### config.mk
export PLATFORM = ihp-sg13g2
export DESIGN_NAME = cdb_arbiter
export DESIGN_NICKNAME = d
export VERILOG_FILES = /design/src/rtl/cdb_pkg.sv /design/src/rtl/cdb_result_fifo.sv /design/src/rtl/cdb_arbiter.sv
export SDC_FILE = /design/constraint.sdc
export NUM_CORES = 1
export LEC_CHECK = 0
export BUFFER_PORTS_ARGS = -buffer_cell sg13g2_buf_2
export CAP_MARGIN = 15
export CORE_MARGIN = 20
export CORE_UTILIZATION = 59
export DETAILED_ROUTE_END_ITERATION = 6
export PLACE_DENSITY = 0.82
export SLEW_MARGIN = 0
export SYNTH_ARGS = -nofsm -noshare
export SYNTH_HDL_FRONTEND = slang
export SYNTH_SLANG_ARGS = --single-unit
### constraint.sdc
create_clock -name clk -period 2.55 [get_ports clk]
set_input_delay 0.765 -clock clk [delete_from_list [all_inputs] [get_ports clk]]
set_output_delay 0.765 -clock clk [all_outputs]
set_load 0.005 [all_outputs]
### src/rtl/cdb_pkg.sv
// Shared types and helpers for the common-data-bus arbiter: result entry layout,
// default widths and the round-robin pick function.
package cdb_pkg;

    localparam int CDB_FU_COUNT  = 8;
    localparam int CDB_BUF_DEPTH = 2;
    localparam int CDB_DATA_W    = 8;
    localparam int CDB_TAG_W     = 4;
    localparam int CDB_ROBID_W   = 8;
    localparam int CDB_PTR_W     = $clog2(CDB_FU_COUNT);

    typedef struct packed {
        logic [CDB_DATA_W-1:0]  val;
        logic [CDB_TAG_W-1:0]   tag;
        logic [CDB_ROBID_W-1:0] robid;
    } cdb_entry_t;

    // One-hot grant of the first requester at or after ptr, wrapping around.
    function automatic logic [CDB_FU_COUNT-1:0] rr_pick(
        input logic [CDB_FU_COUNT-1:0] req,
        input logic [CDB_PTR_W-1:0]    ptr
    );
        logic [CDB_FU_COUNT-1:0] grant;
        logic [CDB_PTR_W-1:0]    idx;
        logic                    found;
        grant = '0;
        found = 1'b0;
        for (int i = 0; i < CDB_FU_COUNT; i++) begin
            idx = CDB_PTR_W'((int'(ptr) + i) % CDB_FU_COUNT);
            if (!found && req[idx]) begin
                grant[idx] = 1'b1;
                found      = 1'b1;
            end
        end
        return grant;
    endfunction

endpackage

### src/rtl/cdb_result_fifo.sv
// Per-FU result buffer: DEPTH-entry FIFO of cdb_entry_t with synchronous flush.
// Callers only push when count < DEPTH and only pop when count > 0.
module cdb_result_fifo
    import cdb_pkg::*;
#(
    parameter int DEPTH = CDB_BUF_DEPTH,
    parameter int CNT_W = $clog2(DEPTH + 1)
) (
    input  logic             clk,
    input  logic             rst,
    input  logic             push,
    input  logic             pop,
    input  logic             flush,
    input  cdb_entry_t       din,
    output cdb_entry_t       head,
    output logic [CNT_W-1:0] count
);

    localparam int AW = $clog2(DEPTH);

    cdb_entry_t    mem [DEPTH];
    logic [AW-1:0] wr_ptr;
    logic [AW-1:0] rd_ptr;

    always_ff @(posedge clk or posedge rst) begin
        if (rst) begin
            wr_ptr <= '0;
            rd_ptr <= '0;
            count  <= '0;
        end else if (flush) begin
            wr_ptr <= '0;
            rd_ptr <= '0;
            count  <= '0;
        end else begin
            if (push) wr_ptr <= wr_ptr + AW'(1);
            if (pop)  rd_ptr <= rd_ptr + AW'(1);
            count <= count + CNT_W'(push) - CNT_W'(pop);
        end
    end

    // Storage needs no reset: count gates every read of it.
    always_ff @(posedge clk) begin
        if (push && !flush) mem[wr_ptr] <= din;
    end

    assign head = mem[rd_ptr];

endmodule

### src/rtl/cdb_arbiter.sv
// Common data bus arbiter: buffers FU results per FU and broadcasts one per cycle.
// Define CDB_ARB_FIXED_PRIO_EN for fixed priority (lowest FU wins); default is round-robin.
module cdb_arbiter
    import cdb_pkg::*;
#(
    parameter int FU_COUNT  = CDB_FU_COUNT,
    parameter int BUF_DEPTH = CDB_BUF_DEPTH
) (
    input  logic                                  clk,
    input  logic                                  rst,
    input  logic                                  flush,
    input  logic [FU_COUNT-1:0]                   fu_valid,
    input  logic [FU_COUNT-1:0][CDB_DATA_W-1:0]   fu_val,
    input  logic [FU_COUNT-1:0][CDB_TAG_W-1:0]    fu_tag,
    input  logic [FU_COUNT-1:0][CDB_ROBID_W-1:0]  fu_robid,
    output logic [FU_COUNT-1:0]                   fu_ready,
    output logic                                  cdbtransmit,
    output logic [CDB_DATA_W-1:0]                 cdbval,
    output logic [CDB_TAG_W-1:0]                  cdbid,
    output logic [CDB_ROBID_W-1:0]                cdbrobid
);

    localparam int CNT_W = $clog2(BUF_DEPTH + 1);
    localparam int PTR_W = $clog2(FU_COUNT);

    cdb_entry_t          din   [FU_COUNT];
    cdb_entry_t          head  [FU_COUNT];
    logic [CNT_W-1:0]    count [FU_COUNT];
    logic [FU_COUNT-1:0] req;
    logic [FU_COUNT-1:0] push;
    logic [FU_COUNT-1:0] grant;
    cdb_entry_t          win_entry;

    for (genvar k = 0; k < FU_COUNT; k++) begin : g_fu
        assign din[k]      = '{val: fu_val[k], tag: fu_tag[k], robid: fu_robid[k]};
        assign fu_ready[k] = count[k] < CNT_W'(BUF_DEPTH);
        assign req[k]      = count[k] != '0;
        assign push[k]     = fu_valid[k] && fu_ready[k];

        cdb_result_fifo #(.DEPTH(BUF_DEPTH), .CNT_W(CNT_W)) u_fifo (
            .clk   (clk),
            .rst   (rst),
            .push  (push[k]),
            .pop   (grant[k]),
            .flush (flush),
            .din   (din[k]),
            .head  (head[k]),
            .count (count[k])
        );
    end

`ifdef CDB_ARB_FIXED_PRIO_EN
    assign grant = req & (~req + FU_COUNT'(1));
`else
    logic [PTR_W-1:0] rr_ptr;
    logic [PTR_W-1:0] win_idx;

    assign grant = rr_pick(req, rr_ptr);

    always_comb begin
        win_idx = '0;
        for (int k = 0; k < FU_COUNT; k++) begin
            if (grant[k]) win_idx = PTR_W'(k);
        end
    end

    // A flushed grant is not a broadcast, so the pointer holds.
    always_ff @(posedge clk or posedge rst) begin
        if (rst) begin
            rr_ptr <= '0;
        end else if (!flush && (grant != '0)) begin
            rr_ptr <= (int'(win_idx) == FU_COUNT - 1) ? '0 : win_idx + PTR_W'(1);
        end
    end
`endif

    always_comb begin
        win_entry = '0;
        for (int k = 0; k < FU_COUNT; k++) begin
            if (grant[k]) win_entry = win_entry | head[k];
        end
    end

    always_ff @(posedge clk or posedge rst) begin
        if (rst) begin
            cdbtransmit <= 1'b0;
            cdbval      <= '0;
            cdbid       <= '0;
            cdbrobid    <= '0;
        end else if (flush || (grant == '0)) begin
            cdbtransmit <= 1'b0;
            cdbval      <= '0;
            cdbid       <= '0;
            cdbrobid    <= '0;
        end else begin
            cdbtransmit <= 1'b1;
            cdbval      <= win_entry.val;
            cdbid       <= win_entry.tag;
            cdbrobid    <= win_entry.robid;
        end
    end

endmodule

==> flow_summary.json, run 1 <==
{
  "grt_max_degree": 9,
  "hold_depth": 1,
  "drt_iter0_drc": 722,
  "drive_above_1_share_pct": 14.7,
  "finalSetupViolCount": 0,
  "dp_hpwl_mm": 55.5,
  "antenna_found_initial": 0,
  "clk_path_buf_depth": 3,
  "drcViolationCount": 0,
  "max_slew_margin_pct": 80.3,
  "dp_slack_ns": -0.0228,
  "finalHoldViolCount": 0,
  "cts_tree": "built",
  "wl_metal4_mm": 2.86,
  "cts_sinks": 376,
  "pin_count": 200,
  "holdBufCountCts": 0,
  "worstMarginPinSlew_ns": 0.494,
  "synthMuxAreaShare_pct": 21.4,
  "wirelength_mm": 69.4,
  "total_power_mw": 25.5,
  "yosys.area_share.xor_xnor_pct": 1.43,
  "end_kind": "flop",
  "avgSynthCellArea_um2": 20.9,
  "detail-route-antenna-nets": 0,
  "p_leak_nw": 1350,
  "mostFrequentLayoutCell": "mux2_1",
  "dieArea_um2": 79300,
  "die-width_um": 282,
  "synth_flop_cell": "dfrbpq_1",
  "worst_slack_ns": 0.0576,
  "whs_endpoint": "g_fu[7].u_fifo.mem[0][15]",
  "grt_overflow": 0,
  "grt_use_total_pct": 11.2,
  "diodes": 0,
  "netlist_area_um2": 34400,
  "portBuffers": 199,
  "cts_root_buf": "buf_8",
  "core_um2": 57500,
  "crit_fanout": 8,
  "fin_area_um2": 40500,
  "outcome": "complete, no violations",
  "area_growth_pct": 17.7,
  "viasPerCell": 6.02,
  "powerDensity_nw_per_um2": 628,
  "hold_path.class": "reg -> reg",
  "min_period_ns": 2.49,
  "drt_first_pass_iters": 5,
  "fin_tns_setup_ns": 0,
  "grt_pass1_wl_mm": 104,
  "yosys.area_share.simple_pct": 12.3,
  "nNetsFinal": 2417,
  "ys_types": 39,
  "vias": 13500,
  "hp-start": "g_fu[7].u_fifo.mem[0][15]",
  "htreeDepth": 3,
  "arrival_ns": 2.69,
  "fin_crit_sh_pct": 97.7,
  "critPathKind": "reg -> reg",
  "path_clk_slew_ns": 0.03,
  "grt_pass1_vias": 14100,
  "place_congestion": 0.589,
  "clock_skew_ns": 0.0173,
  "start_util_pct": 59.9,
  "clk_latency_ns": 0.33,
  "reg2reg_setup_slack_ns": 0.06,
  "synth_compound_area_share_pct": 5.62,
  "chipHeight_um": 282,
  "start_kind": "flop",
  "timing.final.max_slew_violations": 0,
  "r2r-start": "g_fu[6].u_fifo.count[0]",
  "ys_ff_latch": 376,
  "synth_comb_area_leader": "multiplexers",
  "dr_wl_metal3_mm": 28.2,
  "ys_warn_count": 1,
  "cp.required_ns": 2.75,
  "r2r-end": "cdbval[2]",
  "fillers": 2495,
  "num_rows": 63,
  "vdd_drop_max_mv": 6.69,
  "worst-r2r-cell-count": 12,
  "routedWlPerCell_um": 30.9,
  "drv_cap": 0,
  "max_freq_ghz": 0.401,
  "netlist_instances": 1652,
  "synth-seq-area-share_pct": 53.5,
  "most-common-layout-cells": "377 x mux2_1, 374 x dfrbpq_1, 320 x tiehi",
  "cts_inserted_buffers": 56,
  "drv_fanout": 0,
  "wl_metal2_mm": 38.2,
  "placed_area_um2": 38000,
  "nWellTaps": 0
}
[critical path: stages (launching register included)]
cell and delay, ns:
dfrbpq_1 0.23, or2_1 0.22, mux4_1 0.35, a21oi_1 0.11, and4_1 0.19, a221oi_1 0.20
and2_1 0.15, buf_2 0.14, buf_2 0.16, nor2_1 0.07, or4_1 0.20, nor4_1 0.25
a21oi_2 0.10
[where the power goes]
| group | internal, mW | total, mW | switching [mW] |
|---|---|---|---|
| Clock | 2.98 | 4.64 | 1.66 |
| Sequential | 11.6 | 12.6 | 0.967 |
| Combinational | 4.08 | 8.25 | 4.16 |
[worst max-delay path by stage]
| stage | from | end | slack (ns) | cells after the start |
|---|---|---|---|---|
| final | g_fu[6].u_fifo.count[0] | cdbval[2] | 0.06 | 12 |
| after global routing | g_fu[6].u_fifo.count[0] | cdbid[3] | -0.004 | 12 |
| after CTS | rr_ptr[0] | cdbval[3] | 0.02 | 13 |
| after detailed placement | rr_ptr[0] | cdbval[3] | -0.02 | 13 |
| after global placement | rr_ptr[1] | cdbval[2] | 0.12 | 14 |
| after floorplan | rr_ptr[0] | rr_ptr[0] | 0.49 | 15 |
[state kept, by name, indices dropped and copies added (netlist names)]
register	cells
g_fu.u_fifo.mem	320
g_fu.u_fifo.count	16
cdbrobid	8
cdbval	8
g_fu.u_fifo.rd_ptr	8
g_fu.u_fifo.wr_ptr	8
cdbid	4
rr_ptr	3
cdbtransmit	1
[metal layers]
metal | share of wire [%] | global-route usage [%] | vias to the layer above
Metal5 | 0.15 | 0 | -
Metal3 | 41 | 16.5 | 391
Metal2 | 55 | 29.0 | 6219
Metal1 | - | - | 6876
Metal4 | 4.1 | 0.633 | 23
[synth_stat cells (7+ instances only)]
library cell | instances | area, um2
buf_2 | 26 | 236
nor2_1 | 171 | 1240
nand3_1 | 10 | 90.7
buf_4 | 20 | 290
nand2_1 | 37 | 269
mux2_1 | 377 | 6840
buf_8 | 23 | 543
a21oi_2 | 20 | 290
mux4_1 | 13 | 495
nor2b_1 | 122 | 1110
a221oi_1 | 7 | 102
o21ai_1 | 14 | 127
xor2_1 | 10 | 145
xnor2_1 | 24 | 348
a22oi_1 | 14 | 152
inv_1 | 24 | 131
nor3_1 | 20 | 181
a21oi_1 | 131 | 1190
and2_1 | 32 | 290
or2_1 | 9 | 81.6
or4_1 | 22 | 319
dfrbpq_1 | 376 | 18400
buf_1 | 78 | 566
nor4_1 | 28 | 305
[cells by family (layout without fill, tap and decap cells)]
kind of cell	Yosys count	count (layout)
XOR/XNOR	34	34
multiplexers	392	392
AO/OA/AOI/OAI	192	192
other	1	320
AND/OR/NAND/NOR	480	480
buffers and inverters	177	451
flip-flops	376	376
[metrics by stage]
step	util [%]	instances	hold WS, ns
2_1_floorplan	-	1971	0.297
3_3_place_gp	66.2	2186	0.306
3_5_place_dp	66.2	2186	0.307
4_1_cts	70.4	2244	0.316
5_1_grt	70.5	2245	0.320
6_report	70.5	2245	0.313
[final cells by class]
| cell class | instances | area [um2] | share of cell area (%) |
|---|---|---|---|
| tie cells | 320 | 2320 | 5.73 |
| multi-input cells | 1098 | 14100 | 34.8 |
| inverters | 26 | 149 | 0.367 |
| clock buffers | 57 | 2390 | 5.89 |
| flip-flops and latches | 376 | 18400 | 45.4 |
| repair buffers | 368 | 3150 | 7.77 |
[what timing repair did]
action	CTS	global route
setup buffers	1	1
resized for setup	3	16
hold endpoints to repair	0	0
setup endpoints to repair	11	24
pin swaps	1	1
(Power assumes the default switching activity.)
==> run 2, diff against run 1 <==
Settings changed: SETUP_SLACK_MARGIN set to 0.3.
==> flow_summary.json, run 2 (synthesis results as in run 1) <==
{
  "outcome": "complete, no violations",
  "fin_area_um2": 41400,
  "dp_hpwl_mm": 55.5,
  "htreeDepth": 3,
  "nNetsFinal": 2475,
  "dieArea_um2": 79300,
  "cp.required_ns": 2.73,
  "clk_latency_ns": 0.33,
  "reg2reg_setup_slack_ns": 0.22,
  "finalHoldViolCount": 0,
  "cts_root_buf": "buf_8",
  "worstMarginPinSlew_ns": 0.497,
  "viasPerCell": 6.05,
  "intPower_mw": 19.4,
  "drt_iter0_drc": 799,
  "cp_slowest_cell": "mux4_1",
  "fillers": 2412,
  "most-common-layout-cells": "374 x mux2_1, 370 x dfrbpq_1, 320 x tiehi",
  "cts_tree": "built",
  "grt_pass1_wl_mm": 105,
  "crit_fanout": 7,
  "path_cells": "or2_2, mux4_1, buf_2, and2_1, mux2_2, nand4_1, and3_2, nand4_1, buf_1, buf_1, buf_1, buf_1, buf_1, buf_1, and2_1, o21ai_1",
  "antenna_found_initial": 0,
  "num_rows": 63,
  "dp.cells": 2186,
  "detail-route-antenna-nets": 0,
  "finalSetupViolCount": 0,
  "largest_register": "g_fu.u_fifo.mem",
  "critPathKind": "reg -> reg",
  "top_regs": "g_fu.u_fifo.mem (320), g_fu.u_fifo.count (16)",
  "max_slew_margin_pct": 80.2,
  "crit_buf_inv": 7,
  "routedWlPerCell_um": 31.2,
  "placed_area_um2": 38000,
  "nWellTaps": 0,
  "drv_cap": 0,
  "timing.final.max_slew_violations": 0,
  "clock_skew_ns": 0.0184,
  "start_kind": "flop",
  "path_clk_slew_ns": 0.03,
  "rsz0062_at_grt": "yes",
  "clk_path_buf_depth": 3,
  "powerDensity_nw_per_um2": 644,
  "core_um2": 57500,
  "largest_register_ff_count": 320,
  "start_util_pct": 59.9,
  "vias": 13900,
  "end_kind": "flop",
  "diodes": 0,
  "swShare_pct": 27.1,
  "hold_path.class": "reg -> reg",
  "place_congestion": 0.589,
  "cp_common_cell": "buf_1",
  "grt_overflow": 0,
  "arrival_ns": 2.52,
  "drv_fanout": 0,
  "holdBufCountCts": 0,
  "mostFrequentLayoutCell": "mux2_1",
  "drive_above_1_share_pct": 17.5,
  "p_clk_share_pct": 17.4,
  "drcViolationCount": 0,
  "crit_family": "simple AND/OR/NAND/NOR gates",
  "max_freq_ghz": 0.428,
  "chipHeight_um": 282,
  "p_leak_nw": 1310,
  "grt_max_degree": 9,
  "combPwrFrac_pct": 35.4,
  "pin_count": 200,
  "min_period_ns": 2.33,
  "vdd_drop_max_mv": 11.7,
  "grt_use_total_pct": 11.3,
  "wirelength_mm": 71.8,
  "p_sw_mw": 7.23,
  "instances_no_fill": 2303,
  "fin_util_pct": 72.0,
  "hold_slack_ns": 0.313,
  "drt_first_pass_iters": 5,
  "grt_pass1_vias": 14200,
  "fin_crit_sh_pct": 91.5,
  "cts_sinks": 376,
  "portBuffers": 199,
  "p_seq_share_pct": 47.2,
  "die-width_um": 282,
  "cp_slowest_stage_delay_ns": 0.28,
  "cts_inserted_buffers": 56,
  "area_growth_pct": 20.3
}
run 2: area by class of cell:
cell class | count | area (um2) | area share, %
Tie cell | 320 | 2320 | 5.61
Timing Repair Buffer | 426 | 3820 | 9.23
Sequential cell | 376 | 18400 | 44.5
Multi-Input combinational cell | 1098 | 14300 | 34.5
Clock buffer | 57 | 2390 | 5.77
Inverter | 26 | 151 | 0.364
run 2: power groups by stage:
stage                     Sequential [mW]  Clock, mW  Combinational [mW]
final                                12.6       4.64                9.43
after detailed placement             12.6          0                7.94
after global routing                 12.8       4.86                10.1
after global placement               12.5          0                7.71
after floorplan                      12.2          0                6.79
after CTS                            12.6       4.67                8.38
run 2: routing by layer:
metal   GRT usage [%]  wire (um)  vias to the layer above
Metal4          0.660       3570                       31
Metal2           29.2      39400                     6416
Metal5              0        171                        -
Metal1              -          -                     6996
Metal3           16.6      28600                      501
run 2: per-stage QoR:
| stage | setup slack (ns) | setup TNS, ns | total power, mW |
|---|---|---|---|
| CTS | 0.296 | 0 | 25.6 |
| global route | 0.167 | 0 | 27.7 |
| detailed placement | -0.0228 | -0.137 | 20.6 |
| floorplan | 0.485 | 0 | 19.0 |
| finish | 0.216 | 0 | 26.7 |
| global placement | 0.123 | 0 | 20.2 |
run 2: worst paths after layout:
| kind | startpoint | to | cells past startpoint |
|---|---|---|---|
| max | g_fu[1].u_fifo.count[0] | rr_ptr[2] | 16 |
| min | g_fu[7].u_fifo.mem[0][15] | g_fu[7].u_fifo.mem[0][15] | 1 |
| max reg2reg | g_fu[1].u_fifo.count[0] | rr_ptr[2] | 16 |
| min reg2reg | g_fu[7].u_fifo.mem[0][15] | g_fu[7].u_fifo.mem[0][15] | 1 |
| max in group asynchronous | rst | cdbval[7] | 4 |
| min in group asynchronous | rst | g_fu[3].u_fifo.count[0] | 2 |
run 2: what timing repair did:
item                       4_1_cts  5_1_grt
setup endpoints to repair       32       27
gates cloned                     0        0
setup buffers                   14       46
pin swaps                        5       27
gates resized for setup         39       65
==> run 3, diff against run 2 <==
Settings changed: CORE_MARGIN 20 to 30.
==> flow_summary.json, run 3 (synthesis results as in run 1) <==
{
  "swShare_pct": 27.1,
  "wirelength_mm": 73.0,
  "dieArea_um2": 91000,
  "cts_inserted_buffers": 56,
  "finalHoldViolCount": 0,
  "area_growth_pct": 20.3,
  "powerDensity_nw_per_um2": 640,
  "worst-r2r-cell-count": 14,
  "hold_depth": 1,
  "fin_tns_setup_ns": 0,
  "hp-start": "g_fu[7].u_fifo.mem[0][2]",
  "core_um2": 57400,
  "nWellTaps": 0,
  "critPathKind": "reg -> reg",
  "place_congestion": 0.549,
  "min_period_ns": 2.33,
  "crit_fanout": 8,
  "p_seq_share_pct": 47.5,
  "max_freq_ghz": 0.429,
  "portBuffers": 199,
  "drv_fanout": 0,
  "drive_above_1_share_pct": 17.3,
  "p_leak_nw": 1320,
  "worstMarginPinSlew_ns": 0.614,
  "whs_endpoint": "g_fu[7].u_fifo.mem[0][2]",
  "r2r-end": "cdbid[1]",
  "p_sw_mw": 7.18,
  "nNetsFinal": 2490,
  "end_kind": "flop",
  "crit_buf_inv": 5,
  "largest_register_ff_count": 320,
  "routedWlPerCell_um": 31.5,
  "total_power_mw": 26.5,
  "path_cells": "buf_8, buf_1, mux4_1, mux2_2, buf_2, nor4_2, a22oi_1, nor3_1, nand2b_2, nand3b_1, o21ai_1, buf_8, buf_8, a21oi_2",
  "drv_cap": 0,
  "holdBufCountCts": 0,
  "diodes": 0,
  "rsz0062_at_grt": "yes",
  "outcome": "complete, no violations",
  "most-common-layout-cells": "374 x mux2_1, 361 x dfrbpq_1, 320 x tiehi",
  "cp_common_cell": "buf_8",
  "num_rows": 63,
  "grt_pass1_vias": 14000,
  "start_kind": "flop",
  "drcViolationCount": 0,
  "htreeDepth": 3,
  "top_regs": "g_fu.u_fifo.mem (320), g_fu.u_fifo.count (16)",
  "crit_family": "simple AND/OR/NAND/NOR gates",
  "die-width_um": 302,
  "largest_register": "g_fu.u_fifo.mem",
  "antenna_found_initial": 0,
  "dp_hpwl_mm": 57.3,
  "combPwrFrac_pct": 35.0,
  "max_slew_margin_pct": 75.5,
  "cts_sinks": 376,
  "clk_path_buf_depth": 3,
  "reg2reg_setup_slack_ns": 0.22,
  "grt_use_total_pct": 10.0,
  "drt_iter0_drc": 866,
  "chipHeight_um": 302,
  "hold_path.class": "reg -> reg",
  "detail-route-antenna-nets": 0,
  "grt_max_degree": 9,
  "cts_tree": "built",
  "p_clk_share_pct": 17.5,
  "timing.final.max_slew_violations": 0,
  "cp_slowest_cell": "mux4_1",
  "path_clk_slew_ns": 0.03,
  "mostFrequentLayoutCell": "mux2_1",
  "grt_pass1_wl_mm": 105,
  "vias": 13800,
  "start_util_pct": 60.0,
  "intPower_mw": 19.3,
  "finalSetupViolCount": 0,
  "cp_slowest_stage_delay_ns": 0.28,
  "viasPerCell": 5.97,
  "clock_skew_ns": 0.0106,
  "vdd_drop_max_mv": 11.3,
  "arrival_ns": 2.53,
  "r2r-start": "rr_ptr[1]",
  "drt_first_pass_iters": 5,
  "cts_root_buf": "buf_8",
  "cp.required_ns": 2.75,
  "fin_crit_sh_pct": 91.4,
  "clk_latency_ns": 0.33,
  "grt_overflow": 0,
  "pin_count": 200
}
-- run 3: cell types whose count changed in the layout (fill, tap and decap cells not counted), moves of 2 or more --
cell      previous run  this run
dfrbpq_2             6        15
nor2_1             169       167
a21oi_1            129       131
dfrbpq_1           370       361
buf_1              161       180
nor2_2               8        10
buf_4                9        12
nor4_1              10        14
buf_8               23        19
nor4_2              20        16
a21oi_2             22        20
buf_2              242       239
-- run 3: worst max path at each step --
stage | from | to | slack [ns] | cells past startpoint
2_1_floorplan | rr_ptr[0] | rr_ptr[0] | 0.49 | 15
3_3_place_gp | rr_ptr[1] | cdbrobid[0] | 0.07 | 13
3_5_place_dp | rr_ptr[1] | cdbid[1] | 0.02 | 14
4_1_cts | rr_ptr[0] | cdbrobid[0] | 0.30 | 13
5_1_grt | rr_ptr[1] | rr_ptr[2] | 0.08 | 18
6_report | rr_ptr[1] | cdbid[1] | 0.22 | 14
-- run 3: power by group through the flow --
stage | registers, mW | clock network (mW) | logic (mW)
global placement | 12.5 | 0 | 7.73
global route | 12.8 | 4.86 | 9.98
detailed placement | 12.6 | 0 | 7.94
finish | 12.6 | 4.65 | 9.28
CTS | 12.6 | 4.67 | 8.41
floorplan | 12.2 | 0 | 6.79
-- run 3: worst reg2reg max path: cells and delay by family (launching register included) --
| family | cells | stage delay [ns] |
|---|---|---|
| flops | 1 | 0.22 |
| simple gates | 4 | 0.64 |
| compound gates | 3 | 0.32 |
| mux | 2 | 0.47 |
| buf+inv | 5 | 0.55 |
-- run 3: what timing repair did --
item / in CTS / in global routing
pin swaps: 7 / 23
resized for setup: 29 / 72
setup endpoints to repair: 30 / 31
setup buffers: 26 / 42
-- run 3: area by class of cell --
| class | count | area, um2 |
|---|---|---|
| clock buffer | 57 | 2390 |
| fill | 2352 | 15900 |
| inverter | 26 | 149 |
| multi-input combinational | 1098 | 14300 |
| sequential | 376 | 18400 |
| tie | 320 | 2320 |
| timing repair buffer | 441 | 3880 |
-- run 3: metrics by stage --
stage	setup slack (ns)	hold WS (ns)	utilization (%)	cells	instance area [um2]
4_1_cts	0.296	0.314	71.1	2276	40800
2_1_floorplan	0.485	0.297	-	1971	36800
5_1_grt	0.0801	0.319	72.2	2318	41400
3_3_place_gp	0.0697	0.306	66.4	2193	38100
3_5_place_dp	0.0249	0.307	66.4	2193	38100
6_report	0.220	0.313	72.2	2318	41400
-- run 3: layer usage --
metal	global-route usage (%)	wire length (um)	up-vias	share of wire, %
Metal5	0	66	-	0.090
Metal1	-	-	7039	-
Metal3	15.1	30300	452	41
Metal2	25.5	39100	6342	54
Metal4	0.549	3560	12	4.9
